===== config.mk =====
export PLATFORM = ihp-sg13g2
export DESIGN_NAME = perceptron_trainer_flat
export DESIGN_NICKNAME = d
export VERILOG_FILES = /design/src/rtl/perceptron_trainer_if.sv /design/src/rtl/perceptron_trainer.sv /design/src/flat_wrapper.sv
export SDC_FILE = /design/constraint.sdc
export NUM_CORES = 1
export LEC_CHECK = 0
export BUFFER_PORTS_ARGS = -buffer_cell sg13g2_buf_2
export CORE_MARGIN = 24
export CORE_UTILIZATION = 50
export DETAILED_ROUTE_END_ITERATION = 8
export PLACE_DENSITY_LB_ADDON = 0.1
export SLEW_MARGIN = 20
export SYNTH_ARGS = -nofsm -noshare
export SYNTH_HDL_FRONTEND = slang
export SYNTH_SLANG_ARGS = --single-unit

===== constraint.sdc =====
create_clock -name clk -period 5.95 [get_ports clk]
set_input_delay 1.19 -clock clk [delete_from_list [all_inputs] [get_ports clk]]
set_output_delay 1.19 -clock clk [all_outputs]
set_load 0.03 [all_outputs]

===== src/rtl/perceptron_trainer_if.sv =====
// Control and result bundle between a perceptron trainer and its host.
// The host drives start/targets; the trainer drives weights and status.
interface perceptron_trainer_if #(
    parameter int N  = 33,
    parameter int EW = 5
);
    logic           start_in;
    logic [3:0]     targets_in;
    logic [N-1:0]   w1_out;
    logic [N-1:0]   w2_out;
    logic [N-1:0]   wb_out;
    logic [EW-1:0]  epoch_out;
    logic           busy_out;
    logic           done_out;
    logic           converged_out;

    modport master (
        output start_in, targets_in,
        input  w1_out, w2_out, wb_out, epoch_out, busy_out, done_out, converged_out
    );

    modport slave (
        input  start_in, targets_in,
        output w1_out, w2_out, wb_out, epoch_out, busy_out, done_out, converged_out
    );
endinterface


===== src/rtl/perceptron_trainer.sv =====
// Sequential perceptron training engine for a 2-input fixed-point neuron.
// Walks the 4-entry binary truth table, applies w += LR*(t-y)*x per sample
// with saturating adds, and repeats epochs until an error-free epoch or the
// epoch limit. Weights are two's-complement sign+q_m+q_n words.
//
// state  | meaning
// IDLE   | waiting for start after reset
// EVAL   | compute neuron output and error for the current sample
// UPDATE | apply weight correction, advance sample index
// CHECK  | close the epoch: converge, give up, or start another epoch
// DONE   | results held until start or reset
module perceptron_trainer #(
    parameter int SIGN = 1,
    parameter int Q_M  = 16,
    parameter int Q_N  = 16,
    parameter int N    = SIGN + Q_M + Q_N,
    parameter logic [N-1:0] LR      = {{(N-1){1'b0}}, 1'b1} << Q_N,
    parameter logic [N-1:0] W1_INIT = '0,
    parameter logic [N-1:0] W2_INIT = '0,
    parameter logic [N-1:0] WB_INIT = '0,
    parameter int MAX_EPOCHS = 16,
    parameter int EW = $clog2(MAX_EPOCHS + 1)
) (
    input  logic clk,
    input  logic rst,
    perceptron_trainer_if.slave bus
);

    typedef enum logic [2:0] {
        S_IDLE,
        S_EVAL,
        S_UPDATE,
        S_CHECK,
        S_DONE
    } state_t;

    state_t         state_q, state_d;
    logic [N-1:0]   w1_q, w1_d;
    logic [N-1:0]   w2_q, w2_d;
    logic [N-1:0]   wb_q, wb_d;
    logic [EW-1:0]  epoch_q, epoch_d;
    logic [1:0]     idx_q, idx_d;
    logic           err_q, err_d;
    logic           conv_q, conv_d;
    logic [3:0]     tgt_q, tgt_d;
    logic [1:0]     e_q, e_d;      // signed error: 01 = +1, 00 = 0, 11 = -1

    logic           x1, x2;
    logic [N+1:0]   sum;
    logic           y;
    logic           t;

    // Adds +LR or -LR to a weight, clamping to the representable range.
    // LR is positive and narrower than the word, so one extra bit suffices.
    function automatic logic [N-1:0] sat_step(input logic [N-1:0] w, input logic neg);
        logic [N:0] a;
        logic [N:0] s;
        a = {w[N-1], w};
        s = neg ? (a - {1'b0, LR}) : (a + {1'b0, LR});
        if (s[N] != s[N-1]) begin
            return s[N] ? {1'b1, {(N-1){1'b0}}} : {1'b0, {(N-1){1'b1}}};
        end
        return s[N-1:0];
    endfunction

    // Forward pass of the neuron for the current sample; N+2 bits cannot overflow.
    always_comb begin
        x1  = idx_q[1];
        x2  = idx_q[0];
        sum = {{2{wb_q[N-1]}}, wb_q}
            + (x1 ? {{2{w1_q[N-1]}}, w1_q} : '0)
            + (x2 ? {{2{w2_q[N-1]}}, w2_q} : '0);
        y   = !sum[N+1] && (sum != '0);
        t   = tgt_q[idx_q];
    end

    // Next-state and datapath updates for the training sequence.
    always_comb begin
        state_d = state_q;
        w1_d    = w1_q;
        w2_d    = w2_q;
        wb_d    = wb_q;
        epoch_d = epoch_q;
        idx_d   = idx_q;
        err_d   = err_q;
        conv_d  = conv_q;
        tgt_d   = tgt_q;
        e_d     = e_q;
        case (state_q)
            S_IDLE, S_DONE: begin
                if (bus.start_in) begin
                    tgt_d   = bus.targets_in;
                    w1_d    = W1_INIT;
                    w2_d    = W2_INIT;
                    wb_d    = WB_INIT;
                    epoch_d = '0;
                    idx_d   = '0;
                    err_d   = 1'b0;
                    conv_d  = 1'b0;
                    state_d = S_EVAL;
                end
            end
            S_EVAL: begin
                if (t && !y) begin
                    e_d = 2'b01;
                end else if (!t && y) begin
                    e_d = 2'b11;
                end else begin
                    e_d = 2'b00;
                end
                state_d = S_UPDATE;
            end
            S_UPDATE: begin
                if (e_q != 2'b00) begin
                    wb_d  = sat_step(wb_q, e_q[1]);
                    if (x1) w1_d = sat_step(w1_q, e_q[1]);
                    if (x2) w2_d = sat_step(w2_q, e_q[1]);
                    err_d = 1'b1;
                end
                if (idx_q == 2'd3) begin
                    state_d = S_CHECK;
                end else begin
                    idx_d   = idx_q + 2'd1;
                    state_d = S_EVAL;
                end
            end
            S_CHECK: begin
                epoch_d = epoch_q + 1'b1;
                if (!err_q) begin
                    conv_d  = 1'b1;
                    state_d = S_DONE;
                end else if (epoch_d == EW'(MAX_EPOCHS)) begin
                    conv_d  = 1'b0;
                    state_d = S_DONE;
                end else begin
                    err_d   = 1'b0;
                    idx_d   = '0;
                    state_d = S_EVAL;
                end
            end
            default: state_d = S_IDLE;
        endcase
    end

    // State and datapath registers; reset wins over any in-flight training.
    always_ff @(posedge clk) begin
        if (rst) begin
            state_q <= S_IDLE;
            w1_q    <= W1_INIT;
            w2_q    <= W2_INIT;
            wb_q    <= WB_INIT;
            epoch_q <= '0;
            idx_q   <= '0;
            err_q   <= 1'b0;
            conv_q  <= 1'b0;
            tgt_q   <= '0;
            e_q     <= '0;
        end else begin
            state_q <= state_d;
            w1_q    <= w1_d;
            w2_q    <= w2_d;
            wb_q    <= wb_d;
            epoch_q <= epoch_d;
            idx_q   <= idx_d;
            err_q   <= err_d;
            conv_q  <= conv_d;
            tgt_q   <= tgt_d;
            e_q     <= e_d;
        end
    end

    assign bus.w1_out        = w1_q;
    assign bus.w2_out        = w2_q;
    assign bus.wb_out        = wb_q;
    assign bus.epoch_out     = epoch_q;
    assign bus.busy_out      = (state_q == S_EVAL) || (state_q == S_UPDATE) || (state_q == S_CHECK);
    assign bus.done_out      = (state_q == S_DONE);
    assign bus.converged_out = conv_q;

endmodule


===== src/flat_wrapper.sv =====
// flat-port wrapper written by rule: the top's interface ports become plain ports
module perceptron_trainer_flat 
#(
    parameter int SIGN = 1,
    parameter int Q_M  = 16,
    parameter int Q_N  = 16,
    parameter int N    = SIGN + Q_M + Q_N,
    parameter logic [N-1:0] LR      = {{(N-1){1'b0}}, 1'b1} << Q_N,
    parameter logic [N-1:0] W1_INIT = '0,
    parameter logic [N-1:0] W2_INIT = '0,
    parameter logic [N-1:0] WB_INIT = '0,
    parameter int MAX_EPOCHS = 16,
    parameter int EW = $clog2(MAX_EPOCHS + 1)
)
  (clk, rst, bus_start_in, bus_targets_in, bus_w1_out, bus_w2_out, bus_wb_out, bus_epoch_out, bus_busy_out, bus_done_out, bus_converged_out);
  perceptron_trainer_if #(.N(N), .EW(EW)) bus_i ();
  input  logic clk;
  input  logic rst;
  input wire logic [$bits(bus_i.start_in)-1:0] bus_start_in;
  input wire logic [$bits(bus_i.targets_in)-1:0] bus_targets_in;
  output wire logic [$bits(bus_i.w1_out)-1:0] bus_w1_out;
  output wire logic [$bits(bus_i.w2_out)-1:0] bus_w2_out;
  output wire logic [$bits(bus_i.wb_out)-1:0] bus_wb_out;
  output wire logic [$bits(bus_i.epoch_out)-1:0] bus_epoch_out;
  output wire logic [$bits(bus_i.busy_out)-1:0] bus_busy_out;
  output wire logic [$bits(bus_i.done_out)-1:0] bus_done_out;
  output wire logic [$bits(bus_i.converged_out)-1:0] bus_converged_out;
  assign bus_i.start_in = bus_start_in;
  assign bus_i.targets_in = bus_targets_in;
  assign bus_w1_out = bus_i.w1_out;
  assign bus_w2_out = bus_i.w2_out;
  assign bus_wb_out = bus_i.wb_out;
  assign bus_epoch_out = bus_i.epoch_out;
  assign bus_busy_out = bus_i.busy_out;
  assign bus_done_out = bus_i.done_out;
  assign bus_converged_out = bus_i.converged_out;
  perceptron_trainer #(.SIGN(SIGN), .Q_M(Q_M), .Q_N(Q_N), .N(N), .LR(LR), .W1_INIT(W1_INIT), .W2_INIT(W2_INIT), .WB_INIT(WB_INIT), .MAX_EPOCHS(MAX_EPOCHS), .EW(EW)) u_core (.clk(clk), .rst(rst), .bus(bus_i));
endmodule

---- Word level (Yosys, flattened, before mapping) ----
Index checks and enable logic that the tools add are counted.
cells by class
  add/sub/neg operators ................... 10
  magnitude comparators ................... 1
  equal/unequal tests ..................... 17
  multiplexer cells ....................... 58
  reduce and logical (&&, ||, !) cells .... 23
operators with widths
  cell                                                                   count
  33-bit two-way mux                                                     15
  33-bit case mux with 2 select lines                                    3
  33-bit by 18-bit adder with 34-bit output, second input constant       3
  34-bit two-way mux                                                     3
  33-bit by 18-bit subtractor with 34-bit output, second input constant  3
  35-bit adder                                                           2
  35-bit two-way mux                                                     2
  35-bit nonzero test                                                    1
  1-bit two-way mux                                                      18
  2-bit two-way mux                                                      7
  3-bit case mux with 4 select lines                                     1
  5-bit case mux with 2 select lines                                     1
  3-bit two-way mux                                                      3
  3-bit AND reduction                                                    3
  2-bit by 1-bit != test with 1-bit output, second input constant        4
  4-bit AND reduction                                                    2
  3-bit by 2-bit == test with 1-bit output, second input constant        2
  2-bit != test, second input constant                                   3
  2-bit case mux with 3 select lines                                     1
  2-bit nonzero test                                                     3
  5-bit by 1-bit adder with 5-bit output, second input constant          1
  5-bit == test, second input constant                                   1
  5-bit two-way mux                                                      1
  5-bit AND reduction                                                    1
  other kinds (17)                                                       25
storage, ports and cells
  register bits ........................... 117
  bits of input ports ..................... 7
  output and inout port bits .............. 107
  word-level logic and storage cells ...... 119

---- Logic depth before layout (Yosys ltp) ----
Gate-level depths: netlist of the first run.
  word-level depth ........................ 11
  depth in mapped cells ................... 19
  mapped depth without buffers ............ 14

---- Worst setup path before layout of the first run ----
OpenSTA, ideal clock, no wires.
  kind .................................... reg-to-reg
  start point ............................. register u_core.w2_q[18] (netlist: u_core.bus.w2_out[18])
  end point ............................... register u_core.e_q[0]
  setup time .............................. 125 ps
  arrival time ............................ 2330 ps
  required time ........................... 5825 ps
  setup slack ............................. 3494 ps
  stages on the path, launching flop included .. 16
  path buffers ............................ 1
  period minus slack after synthesis ...... 2456 ps
  path through ............................ dfrbpq_1 and2_2 buf_8 xnor2_1 xor2_1 mux2_1 o21ai_1 nand2_2 a221oi_1 a21oi_2 and4_1 nor4_2 a21oi_1 a221oi_1 xnor2_1 a21oi_1
on the way
  longest elaborated chain between the ends .. 7
  elaborated cells on any way between the ends .. 10
  classes of those cells .................. 1 x add/sub; 3 x mux; 6 x reduce/logical
RTL lines
  element                                                   line                                                  RTL
  start, declared                                           perceptron_trainer.sv:39                              logic [N-1:0] w2_q, w2_d;
  start signal, assigned                                    perceptron_trainer.sv:161                             w2_q <= w2_d;
  35-bit two-way mux (*)                                    perceptron_trainer.sv:72                              + (x2 ? {{2{w2_q[N-1]}}, w2_q} : '0);
  35-bit adder (*)                                          perceptron_trainer.sv:72
  35-bit nonzero test or 1-bit logical NOT (tied branches)  perceptron_trainer.sv:73                              y = !sum[N+1] && (sum != '0);
  1-bit logical AND (*)                                     perceptron_trainer.sv:73
  1-bit logical AND or 1-bit logical NOT (tied branches)    perceptron_trainer.sv:106, perceptron_trainer.sv:104
  2-bit two-way mux or 1-bit logical AND (tied branches)    perceptron_trainer.sv:106, perceptron_trainer.sv:104
  2-bit two-way mux (*)                                     perceptron_trainer.sv:104                             if (t && !y) begin
  end signal, assigned                                      perceptron_trainer.sv:157                             e_q <= '0;
  end signal, assigned                                      perceptron_trainer.sv:168                             e_q <= e_d;
  end, declared                                             perceptron_trainer.sv:46                              logic [1:0] e_q, e_d;
Mark *: on every way between the ends. The rest lies on a longest branch, timed or not.
A chain may end at the register's enable or synchronous reset.

---- Final worst setup path of the first run ----
  start point ............................. register u_core.idx_q[0]
  end point ............................... register u_core.e_q[0]
on the way
  longest elaborated chain between the ends .. 7
  elaborated cells on any way between the ends .. 13
  classes of those cells .................. 1 x add/sub; 5 x mux; 7 x reduce/logical
RTL lines
  element                                                   line                                                  RTL
  start, declared                                           perceptron_trainer.sv:42                              logic [1:0] idx_q, idx_d;
  start signal, assigned                                    perceptron_trainer.sv:164                             idx_q <= idx_d;
  35-bit two-way mux                                        perceptron_trainer.sv:72
  35-bit adder                                              perceptron_trainer.sv:72
  35-bit nonzero test or 1-bit logical NOT (tied branches)  perceptron_trainer.sv:73
  1-bit logical AND                                         perceptron_trainer.sv:73
  1-bit logical AND or 1-bit logical NOT (tied branches)    perceptron_trainer.sv:106, perceptron_trainer.sv:104
  2-bit two-way mux or 1-bit logical AND (tied branches)    perceptron_trainer.sv:106, perceptron_trainer.sv:104
  2-bit two-way mux (*)                                     perceptron_trainer.sv:104
Mark *: on every way between the ends. The rest lies on a longest branch, timed or not. The select of a mux whose other input is x is not followed.

==> impl_metrics.py, run 1 <==
metrics = {
    "status": {
        "status": "complete, but fails checks",
        "violations": "max-fanout violations",
    },
    "critical_path": {
        "crit_end": "u_core.e_q[0]",
        "critical_path.slowest_cell": "xor2_1",
        "cp_top_family": "compound AO/OA/AOI/OAI gates",
        "crit_start": "u_core.idx_q[0]",
        "path_max_fanout": 8,
        "rr_worst_depth": 15,
        "r2r-end": "u_core.e_q[0]",
        "end_kind": "flip-flop",
        "rr_startpoint": "u_core.idx_q[0]",
        "required_ns": 6.13,
        "arrival_ns": 3.22,
        "cp_num_cells": 15,
        "cp.buffers_inverters": 1,
        "slowest_delay_ns": 0.31,
        "worstSetupStartpointType": "flip-flop",
        "worstPathCellList": "buf_1 -> and2_2 -> xnor2_1 -> xor2_1 -> mux2_1 -> o21ai_1 -> a21oi_2 -> a21oi_2 -> o21ai_1 -> and4_1 -> nor4_2 -> a21oi_1 -> a221oi_1 -> xnor2_1 -> a21oi_1",
        "crit_type": "reg -> reg",
        "rrSetupSlack_ns": 2.91,
    },
    "cells_and_area": {
        "finalInstanceArea_um2": 16370,
        "utilization_pct": 57.43,
        "diodes": 0,
        "drive_above_1_share_pct": 10.04,
        "final_nets": 1415,
        "syn_to_final_growth_pct": 11.07,
        "instances_no_fill": 1414,
    },
    "yosys": {
        "yosysMostFrequentCell": "o21ai_1",
        "synth_ff_type": "dfrbpq_1",
        "synth_area_leaders": "dfrbpq_1, o21ai_1, a21oi_1",
        "yosys.area.top_type_share_pct": 23.94,
        "syn-instance-count": 1268,
        "netlist-cell-type-count": 35,
        "yosys_warnings": 1,
        "synth.avg_cell_area_um2": 11.62,
        "syn_area_um2": 14740,
        "ys_ff_latch": 72,
        "synth_largest_area_cell": "dfrbpq_1",
        "synth-seq-area-share_pct": 23.94,
        "synth_common_cells": "o21ai_1, a21oi_1, buf_1",
    },
    "detailed_routing": {
        "avgRoutedWirePerCell_um": 25.25,
        "routed_via_density": 6.294,
        "drc_errors": 0,
        "vias": 8900,
        "drtPass1Iterations": 4,
        "drtIter0Drc": 592,
        "final_antenna_net_count": 0,
        "drt_wl_total_um": 35710,
    },
    "timing": {
        "tightestPinTransition_ns": 0.3955,
        "drv_slew": 0,
        "timing.fmax_mhz": 329.0,
        "fin_skew_ns": 0.01071,
        "tns_ns": 0,
        "finalSetupViolCount": 0,
        "layout_setup_ws_ns": 2.911,
        "relSlewSlack_pct": 84.23,
        "rsz0062_at_grt": "no",
        "drv_fanout": 1,
        "whs_ns": 0.3006,
        "finalCritPeriodShare_pct": 51.08,
        "hold_viol": 0,
        "period_needed_ns": 3.039,
    },
    "floorplan": {
        "initial_utilization_pct": 51.71,
        "die_area_um2": 48260,
        "coreArea_um2": 28500,
        "die_h_um": 219.7,
        "rows": 44,
        "die_width_um": 219.7,
        "well_tap_count": 0,
        "ios": 114,
    },
    "global_routing": {
        "gr-total-overflow": 0,
        "grtUsageTotal_pct": 9.688,
        "antenna_found_initial": 0,
        "grt_max_degree": 17,
        "grt_pass1_vias": 8531,
        "grt_pass1_wl_um": 55120,
    },
    "clock_network": {
        "cts_tree": "done",
        "clk-insertion-delay-late_ns": 0.30,
        "ctsHoldBuffers": 0,
        "cts_max_level": 4,
        "cts_buffers": 17,
        "clock_path_buffers": 2,
        "clkTransAtPathRegs_ns": 0.03,
        "cts-root-buf": "buf_8",
        "cts.repair.resized": 0,
        "cts_sinks": 72,
        "postCtsSetupBuffers": 0,
    },
    "pwr": {
        "clkPwrFrac_pct": 43.1,
        "cellLeakagePower_nw": 807.7,
        "switching_share_pct": 19.14,
        "power.switching_mw": 0.2611,
        "p_seq_share_pct": 49.0,
        "ir_drop_mv": 2.981,
        "power_frac_comb_pct": 7.9,
        "p_int_mw": 1.103,
        "power_mw": 1.364,
        "p_per_area_nw_per_um2": 83.36,
    },
    "placement": {
        "port_buffers": 113,
        "placed_area_um2": 15570,
        "place.gp.congestion": 0.5443,
        "dp.cells": 1389,
        "dp_slack_ns": 2.916,
        "dp_hpwl_um": 28820,
    },
    "run": {
        "cap_violations": 0,
    },
    "worst_hold_path": {
        "hp-class": "reg -> reg",
    },
}
## worst min-delay path: cells and delay by family (launching register included)
kind / cells / cell delay [ns]
AO/OA/AOI/OAI: 1 / 0.05
flip-flops: 1 / 0.17
AND/OR/NAND/NOR: 1 / 0.04
## power by group through the flow
stage               Sequential, mW  Clock [mW]  Combinational (mW)
global placement             0.674           0               0.105
global route                 0.668       0.619               0.121
floorplan                    0.673           0              0.0809
detailed placement           0.674           0               0.106
finish                       0.668       0.588               0.108
CTS                          0.668       0.602               0.107
## worst min-delay path by stage
stage | startpoint | to | slack, ns | cells past startpoint
6_report | u_core.tgt_q[2] | u_core.tgt_q[2] | 0.30 | 2
5_1_grt | u_core.tgt_q[3] | u_core.tgt_q[3] | 0.31 | 2
4_1_cts | u_core.tgt_q[3] | u_core.tgt_q[3] | 0.30 | 2
3_5_place_dp | u_core.tgt_q[3] | u_core.tgt_q[3] | 0.30 | 2
3_3_place_gp | u_core.tgt_q[1] | u_core.tgt_q[1] | 0.29 | 2
2_1_floorplan | u_core.tgt_q[1] | u_core.tgt_q[1] | 0.28 | 2
## final cells by class
class	instances	area [µm²]
clock buffers	17	749.3
clock inverters	8	43.55
fillers	1755	12130
inverters	46	250.4
multi-input cells	971	9415
flip-flops and latches	72	3527
tie cells	72	522.5
repair buffers	228	1860
## cells in the final DEF (no fill, tap or decap)
master    instances
and3_1            9
nor2b_1          27
nor4_2            5
xor2_1           15
a21oi_1         139
nor2_1          100
dfrbpq_1         72
or3_1             9
nor4_1           15
buf_16           16
a221oi_1         14
buf_8             1
nand4_1          16
mux4_1            1
tiehi            72
o21ai_1         145
or2_1            13
and2_1           50
buf_1           115
and2_2            1
mux2_1           11
nand2_1         117
nand2b_1         41
a22oi_1          36
nand3b_1          7
nor3_1           65
inv_1            54
nand3_1          45
xnor2_1          48
or4_1             3
and4_1            5
buf_2           113
nand2_2           1
a21oi_2           5
a21o_1           28
## cell families after synthesis
logic type                after synthesis  synth area share [%]
other                                   1               0.04925
and+or+nand+nor                       529                 31.65
xor gates and xnor gates               63                 6.206
muxes                                  12                 1.613
buffers and inverters                 224                 12.13
AOI/OAI and AO/OA                     367                 24.42
DFF                                    72                 23.94
## flip-flops by register name, indices dropped and copies added (netlist names)
register,count
u_core.e_q,2
u_core.idx_q,2
u_core.bus.epoch_out,5
u_core.bus.wb_out,18
u_core.bus.w2_out,18
u_core.tgt_q,4
u_core.state_q,3
u_core.bus.converged_out,1
u_core.err_q,1
u_core.bus.w1_out,18
## per-layer routing
layer   wire length (µm)  GRT usage, %  up-vias
Metal1                 -             -     4574
Metal2             17950         23.43     4063
Metal3             16100         15.82      261
Metal4              1637        0.3194        2
Metal5                21             0        -
(Power assumes the default switching activity.)
==> run 2: changes to the inputs <==
clock period = 2.8 ns   (was 5.95 ns; I/O delays follow)
==> run 2 against run 1 <==
Against the previous run:
- the run still ends with max-fanout violations unresolved
- flip-flop and latch count is the same
- register-to-register slack lost 2.8 ns
- combinational power grew 120%
- die area is the same
- clock skew shrank 0.0030 ns
- sequential power grew 110%
- first-iteration DRC count shrank 0.17%
- count of clock-buffer cells in the layout is the same
- clock power grew 110%
- critical path depth is the same
- worst hold slack gained 0.0034 ns
==> impl_metrics.py, run 2 (synthesis gave the netlist of run 1 again) <==
metrics = {
    "clock_network": {
        "cts_tree": "done",
        "cts_buffers": 17,
        "clk-insertion-delay-late_ns": 0.31,
        "cts_max_level": 4,
        "clock_path_buffers": 2,
        "cts-root-buf": "buf_8",
        "cts_sinks": 72,
        "clkTransAtPathRegs_ns": 0.03,
        "ctsHoldBuffers": 0,
    },
    "cells_and_area": {
        "layout_common_cells": "o21ai_1, a21oi_1, buf_1",
        "syn_to_final_growth_pct": 14.39,
        "utilization_pct": 59.15,
        "final_nets": 1460,
        "instances_no_fill": 1459,
        "layout_commonest_cell": "o21ai_1",
        "drive_above_1_share_pct": 11.86,
        "diodes": 0,
    },
    "placement": {
        "place.gp.congestion": 0.5475,
        "dp_hpwl_um": 29550,
        "port_buffers": 113,
        "dp.cells": 1418,
    },
    "timing": {
        "drv_fanout": 1,
        "finalCritPeriodShare_pct": 94.98,
        "relSlewSlack_pct": 87.17,
        "timing.fmax_mhz": 376.0,
        "finalSetupViolCount": 0,
        "whs_ns": 0.3040,
        "hold_viol": 0,
        "tightestPinTransition_ns": 0.3217,
        "drv_slew": 0,
        "rsz0062_at_grt": "yes",
        "period_needed_ns": 2.660,
        "fin_skew_ns": 0.007757,
    },
    "global_routing": {
        "busiest_layer": "Metal2",
        "grt_pass1_vias": 8667,
        "metal2_usage_pct": 24.34,
        "metal3_usage_pct": 16.35,
        "gr-total-overflow": 0,
        "grt_pass1_wl_um": 56530,
        "use_metal4_pct": 0.009127,
        "grt_max_degree": 17,
        "grtUsageTotal_pct": 9.969,
        "antenna_found_initial": 0,
    },
    "detailed_routing": {
        "wl_metal2_um": 18280,
        "final_antenna_net_count": 0,
        "drtIter0Drc": 591,
        "drt_wl_total_um": 36710,
        "drc_errors": 0,
        "routed_via_density": 6.239,
        "drtPass1Iterations": 5,
        "avgRoutedWirePerCell_um": 25.16,
        "wl_metal3_um": 16650,
        "metal4_length_um": 1774,
        "vias": 9103,
    },
    "critical_path": {
        "crit_type": "reg -> reg",
        "path_max_fanout": 8,
        "worstSetupStartpointType": "flip-flop",
        "crit_start": "u_core.bus.w2_out[18]",
        "rr_startpoint": "u_core.bus.w2_out[18]",
        "arrival_ns": 2.84,
        "required_ns": 2.98,
        "end_kind": "flip-flop",
    },
    "floorplan": {
        "ios": 114,
        "die_area_um2": 48260,
        "rows": 44,
        "coreArea_um2": 28500,
        "die_h_um": 219.7,
        "die_width_um": 219.7,
        "well_tap_count": 0,
        "initial_utilization_pct": 51.71,
    },
    "pwr": {
        "power_frac_comb_pct": 8.2,
        "p_int_mw": 2.350,
        "clkPwrFrac_pct": 43.2,
        "cellLeakagePower_nw": 796.5,
        "p_per_area_nw_per_um2": 173.3,
        "power.switching_mw": 0.5713,
        "p_seq_share_pct": 48.6,
        "ir_drop_mv": 5.737,
        "switching_share_pct": 19.55,
    },
    "worst_hold_path": {
        "min_from": "u_core.tgt_q[0]",
        "hp-class": "reg -> reg",
    },
    "status": {
        "violations": "max-fanout violations",
        "status": "complete, but fails checks",
    },
    "run": {
        "cap_violations": 0,
    },
}
## run 2: layout make-up
class | count | area (µm²)
Inverter | 46 | 250.4
Sequential cell | 72 | 3529
Clock buffer | 17 | 749.3
Clock inverter | 8 | 43.55
Tie cell | 72 | 522.5
Timing Repair Buffer | 273 | 2312
Multi-Input combinational cell | 971 | 9451
Fill cell | 1698 | 11640
## run 2: stage by stage
step           setup slack [ns]  setup TNS, ns  power (mW)  instance area [µm²]
2_1_floorplan            0.3445              0       1.602                15250
3_3_place_gp            0.08916              0       1.662                15870
3_5_place_dp           -0.01367       -0.01367       1.666                15870
4_1_cts                 0.02263              0       2.934                16680
5_1_grt                -0.02164       -0.02164       3.007                16860
6_report                 0.1405              0       2.922                16860
## run 2: worst paths after layout
| check | to | slack (ns) | depth (start not counted) |
|---|---|---|---|
| min reg2reg | u_core.tgt_q[0] | 0.30 | 2 |
| max reg2reg | u_core.e_q[0] | 0.14 | 15 |
| min | u_core.tgt_q[0] | 0.30 | 2 |
| max | u_core.e_q[0] | 0.14 | 15 |
## run 2: power by group through the flow
stage,Clock (mW),Sequential [mW],Combinational [mW]
after floorplan,0,1.43,0.172
final,1.26,1.42,0.239
after CTS,1.28,1.42,0.234
after global routing,1.32,1.42,0.266
after global placement,0,1.43,0.229
after detailed placement,0,1.43,0.233
## run 2: timing repair
item,CTS,global route
pin swaps,1,13
setup endpoints to repair,1,7
gates resized for setup,0,18
setup buffers,2,14
cloned,0,0
## run 2: critical path, stage by stage (launching register included)
cell and delay (ns):
dfrbpq_1 0.25, and2_2 0.18, xnor2_1 0.21, xor2_1 0.20
buf_1 0.16, a21oi_2 0.06, nor4_2 0.19, nand2_2 0.11
a221oi_1 0.18, a21oi_2 0.18, and4_1 0.14, nor4_2 0.15
a21oi_1 0.09, a221oi_1 0.22, xnor2_1 0.15, a21oi_1 0.07
## run 2: routing by layer
layer	vias up	part of all wire, %
Metal2	4155	50
Metal4	3	4.8
Metal3	274	45
Metal1	4671	-
Metal5	-	0.030
==> run 3: changes to the inputs <==
CELL_PAD_IN_SITES_DETAIL_PLACEMENT = 0   (was default)
CELL_PAD_IN_SITES_GLOBAL_PLACEMENT = 1   (was default)
CORE_UTILIZATION = 46   (was 50)
SKIP_CTS_REPAIR_TIMING = 1   (was default)
==> run 3 against run 2 <==
Against the previous run:
- critical path type unchanged
- worst hold slack gained 0.0074 ns
- total power about the same
- via count down 0.98%
- the flow still finishes with violations (max-fanout violations)
==> impl_metrics.py, run 3 (synthesis gave the netlist of run 1 again) <==
metrics = {
    "timing": {
        "finalCritPeriodShare_pct": 93.59,
        "drv_fanout": 1,
        "tns_ns": 0,
        "whs_ns": 0.3115,
        "relSlewSlack_pct": 85.51,
        "finalSetupViolCount": 0,
        "timing.fmax_mhz": 381.6,
        "fin_skew_ns": 0.01571,
        "period_needed_ns": 2.621,
        "hold_viol": 0,
        "tightestPinTransition_ns": 0.3633,
        "drv_slew": 0,
    },
    "cells_and_area": {
        "drive_above_1_share_pct": 12.31,
        "layout_common_cells": "buf_1, o21ai_1, a21oi_1",
        "layout_commonest_cell": "buf_1",
        "instances_no_fill": 1478,
        "diodes": 0,
        "fillers": 1912,
        "final_nets": 1479,
        "syn_to_final_growth_pct": 15.30,
    },
    "clock_network": {
        "cts_sinks": 72,
        "clock_path_buffers": 2,
        "cts_max_level": 4,
        "clk-insertion-delay-late_ns": 0.31,
        "cts_buffers": 17,
        "cts_tree": "done",
        "cts-root-buf": "buf_8",
        "clkTransAtPathRegs_ns": 0.03,
    },
    "floorplan": {
        "die_h_um": 227.0,
        "well_tap_count": 0,
        "initial_utilization_pct": 47.46,
        "ios": 114,
        "die_area_um2": 51520,
        "die_width_um": 227.0,
        "coreArea_um2": 31050,
        "rows": 46,
    },
    "critical_path": {
        "slowest_delay_ns": 0.23,
        "required_ns": 2.97,
        "cp_top_family": "compound AO/OA/AOI/OAI gates",
        "arrival_ns": 2.79,
        "critical_path.slowest_cell": "dfrbpq_2",
        "end_kind": "flip-flop",
        "path_max_fanout": 8,
        "cp.buffers_inverters": 3,
        "worstPathCellList": "buf_8 -> nand2_1 -> xor2_1 -> xor2_1 -> buf_1 -> mux2_1 -> a22oi_1 -> nor4_2 -> a22oi_1 -> or3_1 -> a221oi_1 -> mux2_1 -> nor4_2 -> a221oi_1 -> buf_2 -> xnor2_1 -> a21oi_1",
        "worstSetupStartpointType": "flip-flop",
        "crit_type": "reg -> reg",
    },
    "detailed_routing": {
        "drt_wl_total_um": 37710,
        "wl_metal2_um": 18980,
        "drtIter0Drc": 475,
        "final_antenna_net_count": 0,
        "metal4_length_um": 1180,
        "vias": 9014,
        "drtPass1Iterations": 4,
        "routed_via_density": 6.099,
        "avgRoutedWirePerCell_um": 25.51,
        "wl_metal3_um": 17510,
        "drc_errors": 0,
    },
    "global_routing": {
        "gr-total-overflow": 0,
        "grt_pass1_vias": 8773,
        "antenna_found_initial": 0,
        "grt_pass1_wl_um": 57720,
        "grt_max_degree": 17,
        "grtUsageTotal_pct": 9.605,
    },
    "placement": {
        "port_buffers": 113,
        "dp.cells": 1434,
        "place.gp.congestion": 0.5511,
        "dp_hpwl_um": 30500,
    },
    "status": {
        "status": "complete, but fails checks",
        "violations": "max-fanout violations",
    },
    "pwr": {
        "cellLeakagePower_nw": 941.6,
        "p_per_area_nw_per_um2": 172.0,
        "ir_drop_mv": 7.046,
    },
    "worst_hold_path": {
        "hp-class": "reg -> reg",
    },
    "run": {
        "cap_violations": 0,
    },
}
[run 3: cell type report]
| class | count | area [µm²] | share of cell area (%) |
|---|---|---|---|
| repair buffers | 292 | 2429 | 14.30 |
| tie cells | 72 | 522.5 | 3.075 |
| inverters | 46 | 252.2 | 1.484 |
| clock buffers | 17 | 749.3 | 4.410 |
| clock inverters | 8 | 43.55 | 0.2563 |
| flip-flops and latches | 72 | 3531 | 20.78 |
| multi-input cells | 971 | 9464 | 55.70 |
[run 3: path summary, 6_finish.rpt]
check                                  endpoint  slack (ns)       startpoint  cells after the start
worst max-delay path              u_core.e_q[0]        0.18  u_core.idx_q[0]                     17
worst min-delay path            u_core.tgt_q[3]        0.31  u_core.tgt_q[3]                      2
worst max register to register    u_core.e_q[0]        0.18  u_core.idx_q[0]                     17
worst min register to register  u_core.tgt_q[3]        0.31  u_core.tgt_q[3]                      2
[run 3: stage by stage]
stage                     setup WS (ns)  total power [mW]  util (%)  area, µm²
after CTS                       0.04245             2.935     53.97      16760
after global routing           -0.03428             3.019     54.73      16990
after detailed placement        0.06372             1.666     51.41      15960
after global placement           0.1353             1.664     51.41      15960
after floorplan                  0.3445             1.602         -      15250
final                            0.1794             2.922     54.73      16990
[run 3: where the power goes]
part | total [mW] | internal (mW) | switching [mW]
logic | 0.239 | 0.0770 | 0.162
registers | 1.42 | 1.41 | 0.0120
clock network | 1.26 | 0.864 | 0.395
[run 3: worst min-delay path: cells and delay by family (launching register included)]
family / cells / cell delay (ns)
AOI/OAI and AO/OA: 1 / 0.05
DFF: 1 / 0.18
and+or+nand+nor: 1 / 0.04
[run 3: per-layer routing]
layer | vias up | global-route usage [%] | part of all wire [%]
Metal3 | 181 | 16.15 | 46
Metal4 | 5 | 0.04259 | 3.1
Metal1 | 4692 | - | -
Metal2 | 4136 | 22.91 | 50
Metal5 | - | 0 | 0.095
